--- src/rtl/demux_sched.sv ---
`default_nettype none
// ============================================================================
// Module   : demux_sched
// Purpose  : Round-robin scheduler for a 1-to-4 demux datapath. Accepts one
//            word at a time from a valid/ready source, grants it to the next
//            eligible channel (ready and not masked), and holds the transfer
//            until that channel acks it or a timeout aborts it. A timed-out
//            channel is masked until mask_clr is pulsed.
// Ports    : clk, rst_n          - clock, async active-low reset
//            in_valid/in_data/in_ready - upstream handshake
//            ch_ready[3:0]       - per-channel ready-to-receive
//            ch_ack[3:0]         - per-channel acceptance pulse
//            mask_clr            - clear all mask bits
//            ch_valid[3:0]       - one-hot strobe to the granted channel
//            ch_data[DW-1:0]     - registered word to the channels
//            sel[1:0]            - demux select (granted index)
//            mask[3:0]           - channels disabled by timeout
//            err                 - one-cycle pulse after a timeout abort
//            busy                - high while a transfer is in flight
// Revision : 1.0 - initial release
// ============================================================================
module demux_sched #(
  parameter int DW      = 8,
  parameter int TIMEOUT = 15
) (
  input  logic          clk,
  input  logic          rst_n,
  input  logic          in_valid,
  input  logic [DW-1:0] in_data,
  output logic          in_ready,
  input  logic [3:0]    ch_ready,
  input  logic [3:0]    ch_ack,
  input  logic          mask_clr,
  output logic [3:0]    ch_valid,
  output logic [DW-1:0] ch_data,
  output logic [1:0]    sel,
  output logic [3:0]    mask,
  output logic          err,
  output logic          busy
);

  localparam int            TW     = $clog2(TIMEOUT + 1);
  // Timer value on the last permitted SEND cycle (timer is 0 on the first).
  localparam logic [TW-1:0] T_LAST = TW'(TIMEOUT - 1);

  typedef enum logic [0:0] {
    IDLE = 1'b0,
    SEND = 1'b1
  } state_t;

  state_t        state_q, state_d;
  logic [1:0]    ptr_q, ptr_d;
  logic [1:0]    sel_q, sel_d;
  logic [3:0]    ch_valid_q, ch_valid_d;
  logic [DW-1:0] ch_data_q, ch_data_d;
  logic [3:0]    mask_q, mask_d;
  logic          err_q, err_d;
  logic [TW-1:0] timer_q, timer_d;

  logic [3:0]    eligible;
  logic [1:0]    idx;
  logic [1:0]    off;
  logic [1:0]    grant;

  always_comb begin
    eligible = ch_ready & ~mask_q;

    // Distance from ptr to the first eligible channel; scanning downwards
    // leaves the smallest distance in off.
    idx = '0;
    off = '0;
    for (int i = 3; i >= 0; i--) begin
      idx = ptr_q + 2'(i);
      if (eligible[idx]) begin
        off = 2'(i);
      end
    end
    grant = ptr_q + off;

    in_ready = (state_q == IDLE) && (|eligible);

    state_d    = state_q;
    ptr_d      = ptr_q;
    sel_d      = sel_q;
    ch_valid_d = ch_valid_q;
    ch_data_d  = ch_data_q;
    timer_d    = timer_q;
    err_d      = 1'b0;
    // Clear is applied first so a same-cycle timeout still sets its bit.
    mask_d     = mask_clr ? 4'b0000 : mask_q;

    case (state_q)
      IDLE: begin
        if (in_valid && in_ready) begin
          ch_data_d  = in_data;
          sel_d      = grant;
          ch_valid_d = 4'b0001 << grant;
          timer_d    = '0;
          state_d    = SEND;
        end
      end
      SEND: begin
        timer_d = timer_q + 1'b1;
        // Ack has priority over a timeout landing in the same cycle.
        if (ch_ack[sel_q]) begin
          ch_valid_d = 4'b0000;
          ptr_d      = sel_q + 2'd1;
          state_d    = IDLE;
        end else if (timer_q == T_LAST) begin
          ch_valid_d = 4'b0000;
          mask_d     = mask_d | (4'b0001 << sel_q);
          err_d      = 1'b1;
          ptr_d      = sel_q + 2'd1;
          state_d    = IDLE;
        end
      end
      default: begin
        state_d = IDLE;
      end
    endcase
  end

  always_ff @(posedge clk or negedge rst_n) begin
    if (!rst_n) begin
      state_q    <= IDLE;
      ptr_q      <= '0;
      sel_q      <= '0;
      ch_valid_q <= '0;
      ch_data_q  <= '0;
      mask_q     <= '0;
      err_q      <= 1'b0;
      timer_q    <= '0;
    end else begin
      state_q    <= state_d;
      ptr_q      <= ptr_d;
      sel_q      <= sel_d;
      ch_valid_q <= ch_valid_d;
      ch_data_q  <= ch_data_d;
      mask_q     <= mask_d;
      err_q      <= err_d;
      timer_q    <= timer_d;
    end
  end

  assign ch_valid = ch_valid_q;
  assign ch_data  = ch_data_q;
  assign sel      = sel_q;
  assign mask     = mask_q;
  assign err      = err_q;
  assign busy     = (state_q == SEND);

endmodule
`default_nettype wire

--- config.mk ---
export PLATFORM = ihp-sg13g2
export DESIGN_NAME = demux_sched
export DESIGN_NICKNAME = d
export VERILOG_FILES = /design/src/rtl/demux_sched.sv
export SDC_FILE = /design/constraint.sdc
export NUM_CORES = 1
export LEC_CHECK = 0
export ABC_CLOCK_PERIOD_IN_PS = 1200
export BUFFER_PORTS_ARGS = -buffer_cell sg13g2_buf_2
export CAP_MARGIN = 25
export CORE_AREA = 22 22 96 99
export CTS_CLUSTER_SIZE = 5
export DETAILED_ROUTE_END_ITERATION = 12
export DIE_AREA = 0 0 118 121
export PLACE_DENSITY = 0.69
export SYNTH_ARGS = -nofsm -noshare
export SYNTH_HDL_FRONTEND = slang
export SYNTH_SLANG_ARGS = --single-unit
--- constraint.sdc ---
create_clock -name clk -period 1.2 [get_ports clk]
set_input_delay 0.06 -clock clk [delete_from_list [all_inputs] [get_ports clk]]
set_output_delay 0.06 -clock clk [all_outputs]
set_load 0.01 [all_outputs]
# [Word level (Yosys, flattened, before mapping)]
# Index checks and enable logic that the tools add are counted.
[totals] output_inout_bits=21 inputBits=20 wordCells=68 reg_bits=26
[op_classes] bitwise_logic=4 add_sub_neg=6 n_lt_le_gt_ge=5 n_shift=2 mux=33 n_reduce_logical=7 n_eq_ne=3
[ops] operator="$mux 4" count=8
[ops] operator="$pmux 4 s2" count=2
[ops] operator="$lt 2x3->1 const B" count=5
[ops] operator="$mux 2" count=6
[ops] operator="$mux 1" count=11
[ops] operator="$bmux 1 s2" count=5
[ops] operator="$shl 1x2->4 const A" count=2
[ops] operator="$reduce_and 2->1" count=3
[ops] operator="$add 2x1->2 const B" count=2
[ops] operator="$add 2x2->2 const B" count=2
[ops] operator="$add 4x1->4 const B" count=1
[ops] operator="$and 4x4->4" count=1
[ops] operator="$eq 4x4->1 const B" count=1
[ops] operator="$not 4->4" count=1
[ops] operator="$or 4x4->4" count=1
[ops] operator="$reduce_or 4->1" count=1
[ops] operator="$ne 3x1->1 const B" count=1
[ops] operator="$add 2x2->2" count=1
[ops] operator="$logic_and 1x1->1" count=2
[ops] operator="$ne 2x1->1 const B" count=1
[ops] operator="$pmux 1 s2" count=1
[ops] operator="$reduce_bool 2->1" count=1
[ops] operator="$not 1->1" count=1

# [Longest topological paths before layout]
# Gate-level depths: netlist of the first run.
[logic_depth] ltp_word=12 mapped_depth=7 mapped_depth_nobuf=6

# [Worst setup path after synthesis of the first run]
# OpenSTA, ideal clock, no wires.
[synth_timing] kind="register to register" startpoint="register mask_q[2] (netlist: mask[2])" endpoint="register sel_q[1] (netlist: sel[1])" setup_ns=0.122 path_buffers=1 synth_period_minus_slack_ns=1.021 required_ns=1.078 slack_ns=0.179 path_stages_with_launch=7 t_arrival_ns=0.898 path_cell_list="dfrbpq_1 nand2b_2 nand4_1 and2_2 nand2_2 buf_8 mux2_1"
[synth_between] elab_cells_between_ends=19 classes_between="add/sub: 1; mux: 12; bitwise: 2; reduce/logical: 4"
[synth_lines] element="from (decl)" line_no="56" source="logic [3:0] mask_q, mask_d;"
[synth_lines] element="from (signal assigned)" line_no="139" source="mask_q <= mask_d;"
[synth_lines] element="$not 4->4" line_no="66" source="eligible = ch_ready & ~mask_q;"
[synth_lines] element="$and 4x4->4" line_no="66"
[synth_lines] element="$reduce_or 4->1" line_no="80" source="in_ready = (state_q == IDLE) && (|eligible);"
[synth_lines] element="$logic_and 1x1->1" line_no="80"
[synth_lines] element="named net in_ready" line_no="30" source="output logic in_ready,"
[synth_lines] element="$logic_and 1x1->1" line_no="94" source="if (in_valid && in_ready) begin"
[synth_lines] element="$reduce_and 2->1 (no line)"
[synth_lines] element="to (signal assigned)" line_no="136" source="sel_q <= sel_d;"
[synth_lines] element="to (decl)" line_no="53" source="logic [1:0] sel_q, sel_d;"
# The timed path passes the listed nets, and every way through them passes these cells. The select of a mux whose other input is x is not followed.
# A chain may end at the register's enable or synchronous reset.

# [Worst setup path in the final report of the first run]
[layout_timing] startpoint="register mask_q[0] (netlist: mask[0])" endpoint="register ch_valid_q[3] (netlist: ch_valid[3])"
[layout_between] elab_chain_cells=12 elab_cells_between_ends=23 classes_between="add/sub: 1; eq/ne: 1; shift: 1; mux: 14; bitwise: 2; reduce/logical: 4"
[layout_rtl] element="$not 4->4 (*)" line_no="66"
[layout_rtl] element="$and 4x4->4 (*)" line_no="66"
[layout_rtl] element="$bmux 1 s2" line_no="74" source="if (eligible[idx]) begin"
[layout_rtl] element="$mux 1 (implied by the code)" line_no="74"
[layout_rtl] element="$mux 2 (4 in a row)" line_no="74"
[layout_rtl] element="$add 2x2->2" line_no="78" source="grant = ptr_q + off;"
[layout_rtl] element="$shl 1x2->4" line_no="97" source="ch_valid_d = 4'b0001 << grant;"
[layout_rtl] element="$mux 4" line_no="94"
[layout_rtl] element="$pmux 4 s2" line_no="92" source="case (state_q)"
[layout_rtl] element="to (signal assigned)" line_no="137" source="ch_valid_q <= ch_valid_d;"
[layout_rtl] element="to (decl)" line_no="54" source="logic [3:0] ch_valid_q, ch_valid_d;"
# Mark *: on every way between the ends. The rest lies on a longest branch, timed or not. The select of a mux whose other input is x is not followed.

==> impl_metrics.csv, run 1 <==
group,metric,value,unit
status,status,"completed",
setup_path,cp.arrival,1170,ps
clock_network,cts_root_buf,"buf_4",
setup_path,rr_startpoint,"mask[0]$_DFF_PN0_",
worst_hold_path,min_from,"in_valid",
power_and_ir_drop,switching_share,0.257,
die,io_pins,41,
global_routing,grt_pass1_wl,6730,um
clock_network,insertion_delay,190,ps
setup_path,worst_ep_required_time,1250,ps
setup_path,path_buf_inv,1,
worst_hold_path,hold-path-cell-count,2,
drt,ant_nets,0,
global_routing,antenna_found_initial,0,
setup_path,cp_max_fo,6,
clock_network,clk_pin_slew,50,ps
power_and_ir_drop,power_frac_clock,0.114,
timing,fanout_violations,0,
drt,drc,0,
die,rows,20,
drt,routedWlPerCell,24.4,um
synthesis,synth_xor_xnor_area_share,0.0124,
setup_path,slowest_delay,210,ps
synthesis,syn_inst,126,
setup_path,end_kind,"flop",
finish,antenna_cells,0,
power_and_ir_drop,internal-power,0.00221,W
timing,fmax,895,MHz
drt,drtIter0Drc,67,
clock_network,clk_path_buf_depth,2,
timing,post-route-period-util,0.931,
setup_path,r2r_slack,80,ps
clock_network,h-tree-depth,2,
drt,wirelength,4540,um
setup_path,cp-startpoint,"mask[0]$_DFF_PN0_",
synthesis,syn_area_per_cell,18.5,um^2
global_routing,overflow,0,
global_routing,grt_pass1_vias,1069,
setup_path,worst-setup-path-type,"reg2reg",
global_routing,grtUsageTotal,0.0431,
synthesis,synth_cell_type_count,23,
timing,final.setup.worst_slack,83.3,ps
setup_path,reg2reg_depth,7,
timing,finClkSkew,6.55,ps
setup_path,path_cells,"nand2b_2, nand4_1, and2_2, nand2_2, buf_4, nand3_1, o21ai_1",
clock_network,ctsHoldBuffers,0,
clock_network,cts_tree,"built",
timing,final.min_clock_period,1120,ps
synthesis,ys.warnings.count,1,
finish,mostFrequentLayoutCell,"buf_2",
clock_network,cts_num_sinks,26,
die,core_area,5590,um^2
placed_design,placedCellCount,174,
finish,area_delta_synth_final,22.7,%
power_and_ir_drop,switchingPower,0.000765,W
synthesis,synth.mux.area_fraction,0.0862,
timing,relSlewSlack,0.910,
placed_design,gp_congestion,0.541,
power_and_ir_drop,leakage,187,nW
drt,dr.pass1.iters,4,
die,start_util,0.418,
synthesis,syn_area,2340,um^2
timing,finalSetupViolations,0,
setup_path,path_delay_family,"simple AND/OR/NAND/NOR gates",
power_and_ir_drop,vdd_drop_max,0.00509,V
worst_hold_path,min_to,"timer_q[3]$_DFFE_PN0P_",
die,nWellTaps,0,
placed_design,numPortBuffers,40,
setup_path,worst_setup_path_start_kind,"flop",
timing,finalHoldViolCount,0,
finish,drive_gt1_frac,0.290,
synthesis,synth_compound_area_frac,0.143,
finish,fin_nets,206,
setup_path,slowest_stage,"dfrbpq_1",
die,fp.dieW,118,um
worst_hold_path,hp-class,"in2reg",
die,dieHeight,121,um
synthesis,synth_comb_area_leader,"simple AND/OR/NAND/NOR gates",
power_and_ir_drop,seqPwrFrac,0.598,
run,maxCapViolCount,0,
synthesis,syn_nets,146,
finish,stdcell_count,186,
power_and_ir_drop,p_comb_frac,0.289,
placed_design,hpwlAfterDp,3650,um
timing,timing.hold.ws,38.7,ps
finish,layout_common_cells,"buf_2 (40), dfrbpq_1 (26), o21ai_1 (22)",
drt,avgViaCountPerCell,5.73,
clock_network,cts_made_buffers,5,
synthesis,ys_ff_latch,26,
placed_design,dp_slack,41.9,ps
timing,slew_violations,0,
die,die-area,14300,um^2
drt,num_vias,1066,
synthesis,yosys.area_share.simple,0.179,
setup_path,r2r_end,"ch_valid[3]$_DFFE_PN0P_",
synthesis,yosysSeqAreaShare,0.545,
global_routing,grt_max_degree,9,
power_and_ir_drop,p_per_area,1040,nW/um^2
timing,tightest_slew,225,ps
finish,final_util,0.513,
timing,fin_setup_tns,0,ps
state kept, by name, summed over array words and instances, names as in the netlist:
signal,cells
busy,1
ch_data,8
ch_valid,4
err,1
mask,4
ptr_q,2
sel,2
timer_q,4
repair_timing:
| action | 4_1_cts | 5_1_grt |
|---|---|---|
| setup buffers | 0 | 5 |
| gates resized for setup | 0 | 1 |
| endpoints found under the setup margin | 0 | 11 |
worst max-delay path by stage:
stage                                         end  slack (ps)  depth (start not counted)
after floorplan                sel[1]$_DFFE_PN0P_         180                          6
after global placement         sel[1]$_DFFE_PN0P_         110                          6
after detailed placement       sel[1]$_DFFE_PN0P_          40                          6
after CTS                 ch_valid[3]$_DFFE_PN0P_          20                          7
after global routing      ch_valid[3]$_DFFE_PN0P_          -8                          7
final                     ch_valid[3]$_DFFE_PN0P_          80                          7
synthesized netlist by cell type:
cell	number	area, um^2
a21oi_1	6	54.4
nor2b_2	1	12.7
a22oi_1	5	54.2
nor2b_1	2	18.1
nand2b_2	4	58.1
nand3_1	9	81.6
mux4_1	1	38.1
inv_1	5	27.2
and2_2	1	10.9
nand2_1	7	50.8
a21o_1	2	25.4
xor2_1	2	29.0
nor2_1	9	65.3
nand2_2	1	10.9
o21ai_1	22	200
or2_1	1	9.07
nand4_1	2	21.8
mux2_1	9	163
and4_1	1	14.5
nand2b_1	7	63.5
buf_8	2	47.2
buf_1	1	7.26
dfrbpq_1	26	1270
power groups by stage:
stage               Clock [W]  Sequential, W  Combinational, W
finish               0.000339        0.00178          0.000860
detailed placement          0        0.00180          0.000856
global route         0.000373        0.00181          0.000953
global placement            0        0.00179          0.000846
CTS                  0.000352        0.00178          0.000858
floorplan                   0        0.00182          0.000474
cells by family after synthesis:
family	count (synthesis)
AO/OA/AOI/OAI	35
XOR/XNOR	2
buffers and inverters	8
flip-flops	26
multiplexers	10
AND/OR/NAND/NOR	45
per-stage QoR:
stage	power [W]	cell area (um^2)
after global routing	0.00314	2870
after floorplan	0.00230	2340
after CTS	0.00299	2830
after detailed placement	0.00266	2740
after global placement	0.00264	2740
final	0.00298	2870
routing by layer:
layer | wire length (um) | global-route usage
Metal2 | 2730 | 0.123
Metal4 | 41 | 0.000348
Metal3 | 1770 | 0.0589
Metal5 | 0 | 0
worst reg2reg max path: stages (launching register included):
cell and delay (ps):
dfrbpq_1 210, nand2b_2 140, nand4_1 160, and2_2 140
nand2_2 80, buf_4 120, nand3_1 80, o21ai_1 50
final cells by class:
| cell class | instances | area, um^2 |
|---|---|---|
| Clock buffer | 5 | 72.6 |
| Clock inverter | 2 | 10.9 |
| Fill cell | 316 | 2720 |
| Inverter | 5 | 27.2 |
| Multi-Input combinational cell | 92 | 982 |
| Sequential cell | 26 | 1270 |
| Timing Repair Buffer | 56 | 503 |
(Power assumes the default switching activity.)
==> inputs of run 2 (changes only) <==
--- a/config.mk
+++ b/config.mk
@@ -8,11 +8,11 @@
 export ABC_CLOCK_PERIOD_IN_PS = 1200
 export BUFFER_PORTS_ARGS = -buffer_cell sg13g2_buf_2
 export CAP_MARGIN = 25
-export CORE_AREA = 22 22 96 99
+export CORE_AREA = 22 22 104 91
 export CTS_CLUSTER_SIZE = 5
 export DETAILED_ROUTE_END_ITERATION = 12
-export DIE_AREA = 0 0 118 121
-export PLACE_DENSITY = 0.69
+export DIE_AREA = 0 0 126 113
+export PLACE_DENSITY_LB_ADDON = 0.05
 export SYNTH_ARGS = -nofsm -noshare
 export SYNTH_HDL_FRONTEND = slang
 export SYNTH_SLANG_ARGS = --single-unit
==> impl_metrics.csv, run 2 (synthesized netlist as in run 1, its figures left out) <==
group,metric,value,unit
clock_network,cts_num_sinks,26,
timing,tightest_slew,225,ps
setup_path,r2r_end,"ch_data[5]$_DFFE_PN0P_",
finish,mostFrequentLayoutCell,"buf_2",
die,io_pins,41,
placed_design,numPortBuffers,40,
setup_path,cp.arrival,1190,ps
timing,finalHoldViolCount,0,
power_and_ir_drop,leakage,181,nW
drt,wl_metal4,64,um
global_routing,grt_pass1_vias,1105,
global_routing,grt_pass1_wl,6930,um
die,nWellTaps,0,
power_and_ir_drop,p_per_area,1060,nW/um^2
timing,fmax,900,MHz
drt,metal3_length,2240,um
placed_design,gp_congestion,0.540,
placed_design,placed_cell_area,2740,um^2
global_routing,overflow,0,
drt,avgViaCountPerCell,5.94,
setup_path,cp_max_fo,6,
placed_design,hpwlAfterDp,3700,um
finish,fin_nets,201,
worst_hold_path,hp-class,"in2reg",
drt,drtIter0Drc,54,
setup_path,worst_ep_required_time,1280,ps
die,start_util,0.421,
timing,fanout_violations,0,
clock_network,insertion_delay,190,ps
clock_network,clk_pin_slew,50,ps
setup_path,reg2reg_depth,6,
clock_network,cts_tree,"built",
finish,largest_register_ff_count,8,
finish,antenna_cells,0,
timing,post-route-period-util,0.926,
setup_path,worst-setup-path-type,"reg2reg",
die,die-area,14200,um^2
drt,num_vias,1075,
timing,relSlewSlack,0.910,
timing,final.min_clock_period,1110,ps
finish,drive_gt1_frac,0.315,
setup_path,r2r_slack,90,ps
timing,finClkSkew,3.12,ps
drt,routedWlPerCell,25.6,um
finish,postLayoutCellArea,2830,um^2
clock_network,ctsHoldBuffers,0,
run,maxCapViolCount,0,
global_routing,grtUsageTotal,0.0454,
clock_network,cts_root_buf,"buf_4",
finish,final_util,0.510,
status,status,"completed",
global_routing,grt_max_degree,9,
worst_hold_path,hold-path-cell-count,2,
setup_path,worst_setup_path_start_kind,"flop",
timing,finalSetupViolations,0,
clock_network,h-tree-depth,2,
worst_hold_path,min_from,"in_valid",
drt,drc,0,
drt,ant_nets,0,
global_routing,antenna_found_initial,0,
drt,wirelength,4640,um
drt,top_layer_used,"Metal4",
drt,wl_metal2,2340,um
worst_hold_path,min_to,"timer_q[3]$_DFFE_PN0P_",
timing,slew_violations,0,
power_and_ir_drop,vdd_drop_max,0.00882,V
timing,fin_setup_tns,0,ps
finish,fill_cells,344,
die,dieHeight,113,um
die,fp.dieW,126,um
die,core_area,5550,um^2
power_and_ir_drop,total_power,0.00300,W
drt,dr.pass1.iters,4,
finish,area_delta_synth_final,21.2,%
finish,layout_common_cells,"buf_2 (43), dfrbpq_1 (25), o21ai_1 (22)",
timing,rsz0062_at_grt,"no",
setup_path,end_kind,"flop",
clock_network,cts_made_buffers,5,
die,rows,18,
clock_network,clk_path_buf_depth,2,
setup_path,rr_startpoint,"mask[3]$_DFF_PN0_",
==> run 2: cell count changes in the layout (fill, tap and decap cells not counted) <==
cell      change
buf_4         -1
dfrbpq_2      +1
buf_1         -7
buf_2         +3
dfrbpq_1      -1
==> run 2: worst max path at each step <==
stage	startpoint	endpoint	slack, ps
after floorplan	mask[2]$_DFF_PN0_	sel[1]$_DFFE_PN0P_	180
after global placement	mask[0]$_DFF_PN0_	sel[1]$_DFFE_PN0P_	110
after detailed placement	mask[0]$_DFF_PN0_	ch_data[5]$_DFFE_PN0P_	50
after CTS	mask[0]$_DFF_PN0_	ch_data[5]$_DFFE_PN0P_	40
after global routing	mask[1]$_DFF_PN0_	ch_data[1]$_DFFE_PN0P_	30
final	mask[3]$_DFF_PN0_	ch_data[5]$_DFFE_PN0P_	90
==> run 2: layer usage <==
metal / up-vias / GRT usage
Metal2: 485 / 0.107
Metal5: - / 0
Metal4: 0 / 0
Metal3: 14 / 0.0778
Metal1: 576 / -
==> run 2: stage by stage <==
step	worst slack (ps)	hold WS, ps	instances
4_1_cts	39.7	16.1	180
5_1_grt	26.2	20.9	181
3_5_place_dp	52.1	232	173
3_3_place_gp	107	229	173
6_report	89.2	24.0	181
2_1_floorplan	179	132	126
==> run 2: where the power goes <==
group | switching [W] | internal [W]
Sequential | 0.000171 | 0.00161
Clock | 0.000184 | 0.000159
Combinational | 0.000430 | 0.000445
==> run 2: layout make-up <==
type | instances | area (um^2) | area share
inverters | 5 | 27.2 | 0.00961
multi-input cells | 92 | 982 | 0.347
clock buffers | 5 | 72.6 | 0.0256
repair buffers | 51 | 464 | 0.164
flip-flops and latches | 26 | 1280 | 0.450
clock inverters | 2 | 10.9 | 0.00384
==> run 2: repair_timing <==
action                                  4_1_cts  5_1_grt
gates resized for setup                       0        2
endpoints found under the setup margin        0        4
setup buffers                                 0        1
==> run 2: critical path, cell delays in order (launching register included) <==
cell      delay (ps)
dfrbpq_2         210
nand2b_2         120
nand4_1          150
and2_2           140
nand2_2           80
buf_1            130
mux2_1           170
